## config.mk

```make
export PLATFORM = ihp-sg13g2
export DESIGN_NAME = hazard_stall_unit
export DESIGN_NICKNAME = d
export VERILOG_FILES = /design/src/rtl/hazard_stall_unit.sv
export SDC_FILE = /design/constraint.sdc
export NUM_CORES = 1
export LEC_CHECK = 0
export ABC_AREA = 0
export BUFFER_PORTS_ARGS = -buffer_cell sg13g2_buf_4
export CAP_MARGIN = 20
export CORE_UTILIZATION = 40
export DETAILED_ROUTE_END_ITERATION = 8
export PLACE_DENSITY = 0.63
export SYNTH_ARGS = -nofsm -noshare
export SYNTH_HDL_FRONTEND = slang
export SYNTH_SLANG_ARGS = --single-unit
```

## constraint.sdc

```tcl
create_clock -name clk -period 1.2 [get_ports clk]
set_input_delay 0.06 -clock clk [delete_from_list [all_inputs] [get_ports clk]]
set_output_delay 0.06 -clock clk [all_outputs]
set_load 0.05 [all_outputs]
```

## src/rtl/hazard_stall_unit.sv

```systemverilog
// Hazard/stall unit: load-use and mult/div interlocks feeding the ID-stage
// control-zeroing mux, PC and IF/ID write enables, plus a stall counter.
module hazard_stall_unit #(
  parameter int unsigned MD_LATENCY = 4,
  parameter int unsigned CNT_W      = 16
) (
  input  logic             clk,
  input  logic             rst_n,
  input  logic [4:0]       id_rs,
  input  logic [4:0]       id_rt,
  input  logic             id_uses_rt,
  input  logic             id_hilo_read,
  input  logic             id_md_op,
  input  logic             ex_mem_read,
  input  logic [4:0]       ex_rt,
  input  logic             ex_md_start,
  input  logic             ex_branch_taken,
  output logic             pc_write,
  output logic             ifid_write,
  output logic             ifid_flush,
  output logic             ctrl_sel,
  output logic             md_busy,
  output logic [CNT_W-1:0] stall_count
);

  localparam int unsigned MD_W = 4;

  logic [MD_W-1:0]  md_cnt;
  logic [CNT_W-1:0] stall_cnt;
  logic             load_use;
  logic             md_pending;
  logic             md_stall;
  logic             stall;
  logic             count_en;

  // Hazard detection; a taken branch redirects and masks stall accounting
  always_comb begin
    load_use   = ex_mem_read && (ex_rt != 5'd0) &&
                 ((ex_rt == id_rs) || (id_uses_rt && (ex_rt == id_rt)));
    md_pending = (md_cnt != '0) || ex_md_start;
    md_stall   = md_pending && (id_hilo_read || id_md_op);
    stall      = load_use || md_stall;
    count_en   = stall && !ex_branch_taken;
  end

  // Zero-latency control outputs, forced idle while reset is held
  always_comb begin
    pc_write    = 1'b1;
    ifid_write  = 1'b1;
    ifid_flush  = 1'b0;
    ctrl_sel    = 1'b0;
    md_busy     = 1'b0;
    stall_count = '0;
    if (rst_n) begin
      pc_write    = !stall || ex_branch_taken;
      ifid_write  = !stall || ex_branch_taken;
      ifid_flush  = ex_branch_taken;
      ctrl_sel    = stall || ex_branch_taken;
      md_busy     = (md_cnt != '0);
      stall_count = stall_cnt;
    end
  end

  // Mult/div busy countdown, reloaded on every start pulse
  always_ff @(posedge clk) begin
    if (!rst_n) begin
      md_cnt <= '0;
    end else if (ex_md_start) begin
      md_cnt <= MD_W'(MD_LATENCY);
    end else if (md_cnt != '0) begin
      md_cnt <= md_cnt - MD_W'(1);
    end
  end

  // Saturating stall-cycle counter for performance debug
  always_ff @(posedge clk) begin
    if (!rst_n) begin
      stall_cnt <= '0;
    end else if (count_en && (stall_cnt != '1)) begin
      stall_cnt <= stall_cnt + CNT_W'(1);
    end
  end

endmodule

```

[Word level (Yosys, flattened, before mapping)]
Cells that the tools add are included.
Storage, ports and cells
  register bits: 20
  input port bits: 23
  output and inout port bits: 21
  logic and storage cells: 34
Operators by class
  $add $sub $neg: 2
  equal/unequal tests: 3
  multiplexer cells: 7
  bitwise operators: 1
  reductions and logical operators: 18
Operators with widths (number)
  16-bit by 1-bit adder with 16-bit output (second input constant): 1
  16-bit two-way mux: 1
  16-bit inequality test (second input constant): 1
  5-bit equality test: 2
  1-bit logical AND: 6
  1-bit logical OR: 6
  3-bit two-way mux: 2
  5-bit nonzero test: 1
  1-bit two-way mux: 4
  4-bit nonzero test: 1
  4-bit by 1-bit subtractor with 4-bit output (second input constant): 1
  1-bit logical NOT: 2
  2-bit nonzero test: 1
  2-bit OR reduction: 1
  1-bit NOT: 1

[Depth between registers and ports, before layout]
Gate-level depths: netlist of the first run.
  depth in word-level cells: 8
  depth in mapped cells: 8
  depth with buffers taken out: 6

[Least setup slack after synthesis of the first run]
No wires, ideal clock.
  kind: input-to-output
  from: input ex_rt[4]
  to: output pc_write
  data arrival time: 1372 ps
  data required time: 1140 ps
  slack: -232 ps
  stages: 6
  buffers on the path: 1
  cells stage by stage: xor2_1 > nor4_1 > a22oi_1 > o21ai_1 > nand3b_1 > buf_1
On the way
  cells in the longest elaborated chain, start to end: 8
  elaborated cells on any way between the ends: 11
  those cells by class: 2 x eq/ne; 1 x mux; 8 x reduce/logical
Ends and longest elaborated chain
  start: declaration: RTL line 15  | input logic [4:0] ex_rt,
  5-bit equality test: RTL line 39  | ((ex_rt == id_rs) || (id_uses_rt && (ex_rt == id_rt)));
  1-bit logical AND: RTL line 39
  1-bit logical OR: RTL line 39
  1-bit logical AND (*): RTL line 38  | load_use = ex_mem_read && (ex_rt != 5'd0) &&
  1-bit logical OR (*): RTL line 42  | stall = load_use || md_stall;
  1-bit logical NOT (*)
  1-bit logical OR (*)
  1-bit two-way mux (*)
  end: declaration: RTL line 18  | output logic pc_write,
Mark *: on every way between the ends. The rest lies on a longest branch, timed or not.

[Final worst setup path of the first run]
  from: register stall_cnt[7]
  to: register stall_cnt[11]
On the way
  cells in the longest elaborated chain, start to end: 2
  elaborated cells on any way between the ends: 3
  those cells by class: 1 x add/sub; 1 x eq/ne; 1 x reduce/logical
Ends and longest elaborated chain
  start: declaration: RTL line 29  | logic [CNT_W-1:0] stall_cnt;
  start signal: assignment: RTL line 80  | stall_cnt <= stall_cnt + CNT_W'(1);
  parallel branches: the longest is 2 deep, another holds 16-bit by 1-bit adder with 16-bit output
Parallel ways; which one is timed is not known.
A chain may end at the register's enable or synchronous reset.

==> results of run 1 <==
## per-layer routing
metal,GRT usage,vias to the layer above,wire [um],part of all wire
Metal2,0.1662,557,3229,0.60
Metal3,0.08283,13,2046,0.38
Metal4,0,0,74,0.014
Metal5,0,-,0,0
Metal1,-,759,-,-
## metrics by stage
| step | area [um2] | hold WS [ps] |
|---|---|---|
| 2_1_floorplan | 2620 | 120.1 |
| 3_3_place_gp | 3382 | 200.4 |
| 3_5_place_dp | 3382 | 198.7 |
| 4_1_cts | 3562 | 111.9 |
| 5_1_grt | 3674 | 132.4 |
| 6_report | 3674 | 123.3 |
## layout make-up
type,instances,area share
repair buffers,86,0.2815
clock buffers,8,0.02568
flip-flops and latches,20,0.2691
inverters,12,0.01778
tie cells,20,0.03951
multi-input cells,119,0.3664
## cells in the mapped netlist
cell type	number
a21oi_1	8
nor2_2	1
or4_1	2
nor4_2	1
nor3_1	6
a22oi_1	1
and2_1	11
nand3b_1	3
mux2_1	8
nor4_1	9
a21o_1	2
buf_8	1
xor2_1	10
nor2b_1	1
nand2_1	5
dfrbpq_1	20
buf_16	1
and4_1	1
nand4_1	4
o21ai_1	8
a221oi_1	2
inv_1	12
or2_1	1
buf_1	4
nor3_2	1
nor2_1	23
buf_4	1
or3_1	4
nand2b_1	1
xnor2_1	2
nand3_1	4
tiehi	1
## registers in the layout (all words and copies together) (netlist names)
| name | cells |
|---|---|
| md_cnt | 4 |
| stall_cnt | 16 |
## power by group
group / internal (W) / switching, W
registers: 0.000914 / 0.00000352
logic: 0.000117 / 0.000116
clock network: 0.000181 / 0.000158
total: 0.00121 / 0.000278
## worst max-delay path: cells and delay by family (launching register included)
kind,cells,cell delay (ps)
buffers and inverters,2,210
muxes,1,140
DFF,1,190
and+or+nand+nor,5,620
## kinds of logic (layout without fill, tap and decap cells)
group	after synthesis	count (layout)	share of synthesized area
XOR/XNOR	12	12	0.07143
AND/OR/NAND/NOR	78	78	0.3051
AO/OA/AOI/OAI	21	21	0.08630
multiplexers	8	8	0.05952
other	1	20	0.002976
flip-flops	20	20	0.4018
buffers and inverters	19	106	0.07292
## path summary, 6_finish.rpt
path                              startpoint       endpoint  slack, ps  cells after the start
worst min-delay path             ex_md_start      md_cnt[0]        120                      4
worst min register to register     md_cnt[3]      md_cnt[3]        320                      2
worst max-delay path            stall_cnt[7]  stall_cnt[11]        -60                      8
worst max register to register  stall_cnt[7]  stall_cnt[11]        -60                      8
## timing repair
item | CTS | global route
gates resized for setup | 4 | 9
pin swaps | 8 | 9
hold endpoints to repair | 1 | 0
endpoints found under the setup margin | 13 | 18
hold buffers | 1 | 0
setup buffers | 4 | 5
==> reports/results.txt, run 1 <==
Status: complete, but fails checks
Failing checks: setup timing
Final Slew Violations: 0
Count of endpoints failing hold in the final timing report: 0
Via count of the first global-routing pass: 1384
Worst slew margin relative to its limit: 0.9347
Tot Pwr: 0.001490 W
Horizontal extent of the die: 113.1 um
Share of cells above drive strength 1: 0.2642
Initial detailed-routing violation count: 40
Slew at the pin closest to its max-slew limit: 163.6 ps
Fmax: 0.7912 GHz
Area growth from synthesis to layout: 50.67%
Die height: 113.1 um
Final Wtd Congestion: 0.4690
Critical-path cell list: nand4_1 > nor4_2 > nand4_1 > nand3b_1 > buf_4 > buf_16 > nor4_2 > mux2_1
Fin Setup TNS: -528.5 ps
Synthesized flop and latch total: 20
Count of distinct cell types in the synthesized netlist: 32
Number of iterations in the first detailed-routing pass: 5
Critical path data arrival time: 1340 ps
Number of buffers between clock root and the deepest sink: 2
Setup slack after placement: -75.56 ps
Pins over their fanout limit: 0
Antenna Cells: 0
Final worst setup slack: -63.87 ps
Initial Utilization: 0.4148
Cell leakage power: 160.4 nW
Cell area after synthesis: 0.002439 mm2
Footprint of the multi-input gates: 0.001346 mm2
Count of placed standard cells in the final layout, fillers left out: 265
Worst-path clk slew: 40 ps
Required arrival time at the worst endpoint: 1280 ps
Post-route fraction of the period consumed by the critical path: 1.053
# nets final: 287
Crit-path max cell delay: 200 ps
Global Route Usage Sum: 0.05964
Number of placed cells counting well taps: 248
Sink count of the clock tree: 20
Sequential standard cell area: 988.8 um2
Number of top-level pins: 44
Buffers on Ports: 43
Largest net degree at the start of global routing: 9
Post-DR wirelength/cell: 20.18 um
Remaining antenna violation count: 0
Detail Placement HPWL: 4332 um
Worst setup path category: reg -> reg
Unrepaired setup endpoints after global routing: true
Root buffer cell: buf_4
Count of warnings emitted by yosys: 1
Die area: 0.01279 mm2
Post-synth top area share: 0.4018
Commonest cells after routing, fill and taps aside: buf_4 (50), buf_1 (38), nor2_1 (23), tiehi (20), dfrbpq_1 (15)
Crit end category: flop
Max Cap Viol: 0
CP startpoint kind: flop
Site Rows: 20
Remaining global-route overflow: 0
Standard cell core area: 0.005879 mm2
Maximum clock skew at final layout: 4.385 ps
Remaining routing DRC violations: 0
Well-tap cell count: 0
Library cell with the largest summed area after synthesis: dfrbpq_1
Final-layout fill cell count: 313
Portion of the post-synthesis area used by sequential elements: 0.4018
Number of antenna violations at the first check in global routing: 0
Total via count in the routed design: 1329
Most common cell after layout, fill and taps aside: buf_4
Instance count of the mapped netlist: 159
Peak VDD IR: 0.003006 V
Vias per std cell: 5.015
Total CTS buffers: 5
First-pass GRT wire length: 8445 um
Power density of the placed cells: 405.6 mW/mm2
Mean cell area of the mapped netlist: 15.34 um2
Crit Path Max Fanout: 8
Final min period: 1264 ps
Crit-path slowest cell: nor4_2
Type of the most critical hold path: in -> reg
Level count of the clock H-tree: 2
Setup violation total in the final timing report: 13
TritonCTS clock tree: built
Dominant cells by area after synthesis: dfrbpq_1 (40%), nor2_1 (6.8%), mux2_1 (6.0%)
Latest clock arrival within the worst-skew pair: 190 ps
Util after Layout: 0.6250
Post-detailed-routing wire length: 5349 um
Note: power is estimated with default switching activity, not from simulation.
==> run 2: changes to the inputs <==
--- a/config.mk
+++ b/config.mk
@@ -10,7 +10,8 @@
 export CAP_MARGIN = 20
 export CORE_UTILIZATION = 40
 export DETAILED_ROUTE_END_ITERATION = 8
-export PLACE_DENSITY = 0.63
+export MAX_ROUTING_LAYER = Metal4
+export PLACE_DENSITY = 0.61
 export SYNTH_ARGS = -nofsm -noshare
 export SYNTH_HDL_FRONTEND = slang
 export SYNTH_SLANG_ARGS = --single-unit
==> constraint.sdc (replaced) <==
create_clock -name clk -period 1.4 [get_ports clk]
set_input_delay 0.07 -clock clk [delete_from_list [all_inputs] [get_ports clk]]
set_output_delay 0.07 -clock clk [all_outputs]
set_load 0.05 [all_outputs]
==> reports/results.txt, run 2 (synthesis results as in run 1) <==
Maximum clock skew at final layout: 2.158 ps
# nets final: 269
Largest reg by FF count: stall_cnt
Final Slew Violations: 0
Worst hold-check slack: 129.8 ps
Cell Area, Placed: 0.003250 mm2
Level count of the clock H-tree: 2
Post-detailed-routing wire length: 5251 um
Die area: 0.01279 mm2
Most common cell after layout, fill and taps aside: buf_4
Standard cell core area: 0.005879 mm2
Post-route fraction of the period consumed by the critical path: 0.9125
Worst setup path category: reg -> reg
Root buffer cell: buf_4
Peak VDD IR: 0.002679 V
Global Route Usage Sum: 0.08321
Commonest cells after routing, fill and taps aside: buf_4 (48), nor2_1 (23), tiehi (20), buf_1 (20), dfrbpq_1 (17)
Well-tap cell count: 0
Site Rows: 20
Initial detailed-routing violation count: 58
Antenna Cells: 0
Number of antenna violations at the first check in global routing: 0
Max Cap Viol: 0
Die height: 113.1 um
Worst slew margin relative to its limit: 0.9178
Largest net degree at the start of global routing: 9
Power density of the placed cells: 356.5 mW/mm2
Initial Utilization: 0.4148
Number of buffers between clock root and the deepest sink: 2
Buffers on Ports: 43
Crit end category: flop
Crit Path Max Fanout: 8
CP startpoint kind: flop
Post-DR wirelength/cell: 21.52 um
Total via count in the routed design: 1345
Total CTS buffers: 5
Detail Placement HPWL: 4338 um
Area growth from synthesis to layout: 40.77%
Setup slack of the most critical reg-to-reg path: 120 ps
Final-layout fill cell count: 357
Power dissipated by switching net loads: 0.0002247 W
Slew at the pin closest to its max-slew limit: 206.2 ps
Cell leakage power: 167.7 nW
Critical path data arrival time: 1350 ps
Remaining global-route overflow: 0
Count of endpoints failing hold in the final timing report: 0
Remaining routing DRC violations: 0
Final Wtd Congestion: 0.5800
Switching share of total power: 0.1836
TritonCTS clock tree: built
Part of the power in combinational logic: 0.144
Number of iterations in the first detailed-routing pass: 4
Pins over their fanout limit: 0
Final min period: 1277 ps
Share of cells above drive strength 1: 0.2582
Status: finished, final reports clean
Vias per std cell: 5.512
Setup violation total in the final timing report: 0
Remaining antenna violation count: 0
Internal Dissipation: 0.0009990 W
Latest clock arrival within the worst-skew pair: 190 ps
Top Registers: stall_cnt: 16 flops, md_cnt: 4 flops
Flip-flop count of the largest register, all copies and words added: 16
Number of top-level pins: 44
Post-route cell area: 0.003433 mm2
Fmax: 0.7828 GHz
Type of the most critical hold path: in -> reg
First-pass GRT wire length: 8395 um
Via count of the first global-routing pass: 1343
Clock power frac: 0.210
Horizontal extent of the die: 113.1 um
Worst-path clk slew: 40 ps
Sequential fraction of design power: 0.646
Required arrival time at the worst endpoint: 1470 ps
Sink count of the clock tree: 20
## run 2: cell types whose count changed in the layout (fill, tap and decap cells not counted), sizes merged
cell,delta
buf,-21
## run 2: layout make-up
class	instances	area, um2	share of cell area
clock buffer	5	72.58	0.02114
inverter	12	65.32	0.01903
multi-input combinational	119	1328	0.3869
sequential	20	985.2	0.2870
tie	20	145.2	0.04228
timing repair buffer	68	836.4	0.2437
## run 2: through the flow
step | worst slack (ps) | setup TNS (ps) | std cells | utilization | total power [W]
after floorplan | 1.494 | 0 | 178 | - | 0.0009011
after global placement | 28.99 | 0 | 234 | 0.5528 | 0.0009609
final | 122.6 | 0 | 244 | 0.5840 | 0.001224
after CTS | 4.954 | 0 | 239 | 0.5670 | 0.001227
after global routing | -2.609 | -7.703 | 244 | 0.5840 | 0.001281
after detailed placement | -18.20 | -33.35 | 234 | 0.5528 | 0.0009659
## run 2: power groups by stage
| stage | clock, W | sequential, W | combinational [W] |
|---|---|---|---|
| after floorplan | 0 | 0.000797 | 0.000104 |
| after global placement | 0 | 0.000797 | 0.000164 |
| after detailed placement | 0 | 0.000797 | 0.000168 |
| after CTS | 0.000270 | 0.000788 | 0.000169 |
| after global routing | 0.000300 | 0.000789 | 0.000192 |
| final | 0.000257 | 0.000790 | 0.000177 |
## run 2: critical path: stages, from the launching register on
cell and delay, ps:
dfrbpq_2 210, nor4_2 170, buf_1 120, a21oi_1 80
a221oi_1 100, nand3b_1 120, buf_2 100, buf_8 80
nor3_1 40, mux2_1 140
## run 2: final timing paths
path                             startpoint            to  depth (start not counted)
worst max-delay path              md_cnt[2]  stall_cnt[8]                          9
worst min register to register    md_cnt[3]     md_cnt[3]                          2
worst max register to register    md_cnt[2]  stall_cnt[8]                          9
worst min-delay path            ex_md_start     md_cnt[0]                          4
## run 2: what timing repair did
action | 4_1_cts | 5_1_grt
hold endpoints to repair | 0 | 1
pin swaps | 0 | 8
setup buffers | 0 | 4
setup endpoints to repair | 1 | 16
gates resized for setup | 1 | 8
hold buffers | 0 | 1
## run 2: routing by layer
metal	routed length, um	track usage
Metal5	0	-
Metal4	114	0
Metal3	2061	0.08541
Metal2	3076	0.1635
==> run 3: changes to the inputs <==
==> constraint.sdc (replaced) <==
create_clock -name clk -period 1.4 [get_ports clk]
set_input_delay 0 -clock clk [delete_from_list [all_inputs] [get_ports clk]]
set_output_delay 0 -clock clk [all_outputs]
set_load 0.05 [all_outputs]
==> reports/results.txt, run 3 (synthesis results as in run 1) <==
Die area: 0.01279 mm2
Required arrival time at the worst endpoint: 1470 ps
Post-route fraction of the period consumed by the critical path: 0.9334
Number of buffers between clock root and the deepest sink: 2
Die height: 113.1 um
Post-detailed-routing wire length: 5059 um
Setup violation total in the final timing report: 0
Flip-flop count of the largest register, all copies and words added: 16
Remaining global-route overflow: 0
Pins over their fanout limit: 0
Crit-path slowest cell: nor4_1
Most common cell after layout, fill and taps aside: buf_4
Final Wtd Congestion: 0.5869
Type of the most critical hold path: in -> reg
Family of cells with the greatest summed delay on the critical path: simple AND/OR/NAND/NOR gates
R2r worst-path depth: 6
Critical-path cell list: nand4_1 > buf_2 > or2_1 > buf_1 > nor4_1 > mux2_1
Critical path data arrival time: 1380 ps
First-pass GRT wire length: 8150 um
Worst setup path category: reg -> reg
Total via count in the routed design: 1249
Standard cell core area: 0.005879 mm2
Max Cap Viol: 0
Detail Placement HPWL: 4214 um
End of the worst register-to-register path: stall_cnt[10]
Endpoint of the worst hold path: stall_cnt[15]
Root buffer cell: buf_4
Initial Utilization: 0.4148
Largest net degree at the start of global routing: 9
Crit path buffers/inverters: 2
Initial detailed-routing violation count: 35
Final min period: 1307 ps
Slew at the pin closest to its max-slew limit: 199.7 ps
Sink count of the clock tree: 20
Well-tap cell count: 0
Crit Path Max Fanout: 8
Area growth from synthesis to layout: 37.57%
Crit-path max cell delay: 220 ps
Setup slack of the most critical reg-to-reg path: 90 ps
Hold depth: 4
Util after Layout: 0.5707
Tot Pwr: 0.001215 W
Final-layout fill cell count: 346
Crit end category: flop
Worst slew margin relative to its limit: 0.9203
Commonest cells after routing, fill and taps aside: buf_4 (50), nor2_1 (23), tiehi (20), dfrbpq_1 (19), buf_1 (16)
Site Rows: 20
Number of iterations in the first detailed-routing pass: 6
Post-route cell area: 0.003355 mm2
Level count of the clock H-tree: 2
Count of endpoints failing hold in the final timing report: 0
Top Registers: stall_cnt: 16 flops, md_cnt: 4 flops
Amount of wire on Metal3 after detailed routing: 2021 um
Number of antenna violations at the first check in global routing: 0
Share of cells above drive strength 1: 0.2385
Largest reg by FF count: stall_cnt
Antenna Cells: 0
Maximum clock skew at final layout: 6.544 ps
Cell leakage power: 175.1 nW
Reg-to-reg critical path startpoint: stall_cnt[2]
Fmax: 0.7652 GHz
Peak VDD IR: 0.001814 V
Metal2 Wirelength: 2994 um
Total CTS buffers: 5
Fin Setup TNS: 0 ps
# nets final: 264
Buffers on Ports: 43
Final Slew Violations: 0
Status: finished, final reports clean
Power density of the placed cells: 362.3 mW/mm2
TritonCTS clock tree: built
Remaining routing DRC violations: 0
Via count of the first global-routing pass: 1355
Number of top-level pins: 44
Remaining antenna violation count: 0
Worst hold-check slack: 81.41 ps
Horizontal extent of the die: 113.1 um
Global Route Usage Sum: 0.07945
Post-DR wirelength/cell: 21.17 um
CP startpoint kind: flop
Unrepaired setup endpoints after global routing: true
Latest clock arrival within the worst-skew pair: 190 ps
Metal4 wire length: 43 um
Critical hold path startpoint: ex_branch_taken
Cell Area, Placed: 0.003222 mm2
Vias per std cell: 5.226
Worst-path clk slew: 50 ps
## run 3: report_power, final
part           switching, W  total [W]  internal [W]
logic             0.0000896   0.000169     0.0000791
registers        0.00000491   0.000788      0.000783
clock network      0.000127   0.000259      0.000131
total              0.000222    0.00122      0.000994
## run 3: layout make-up
class / count / area [um2] / share of cell area
Timing Repair Buffer: 63 / 794.7 / 0.2369
Multi-Input combinational cell: 119 / 1295 / 0.3862
Tie cell: 20 / 145.2 / 0.04327
Inverter: 12 / 65.32 / 0.01947
Sequential cell: 20 / 981.6 / 0.2926
Clock buffer: 5 / 72.58 / 0.02163
## run 3: worst max path at each step
stage | from | endpoint | slack [ps] | depth (start not counted)
2_1_floorplan | ex_rt[4] | pc_write | 90 | 6
3_3_place_gp | md_cnt[1] | stall_cnt[12] | 90 | 7
3_5_place_dp | md_cnt[1] | stall_cnt[12] | 60 | 7
4_1_cts | md_cnt[1] | stall_cnt[12] | 40 | 7
5_1_grt | stall_cnt[0] | stall_cnt[14] | -30 | 7
6_report | stall_cnt[2] | stall_cnt[10] | 90 | 6
## run 3: layer usage
layer   share of wire  global-route usage
Metal2           0.59              0.1465
Metal3           0.40             0.08885
Metal4         0.0085                   0
Metal5              0                   -
## run 3: through the flow
step           std cells  setup WS (ps)
2_1_floorplan        178          88.40
3_3_place_gp         232          94.00
3_5_place_dp         232          56.54
4_1_cts              238          42.85
5_1_grt              239         -25.26
6_report             239          93.20
## run 3: worst register-to-register path: stages (launching register included)
cell      delay (ps)
dfrbpq_1         190
nand4_1          160
buf_2            140
or2_1            130
buf_1            160
nor4_1           220
mux2_1           200
## run 3: repair_timing
action,in CTS,in global routing
endpoints found under the hold margin,1,0
gates resized for setup,0,6
endpoints found under the setup margin,0,14
setup buffers,0,1
hold buffers,1,0
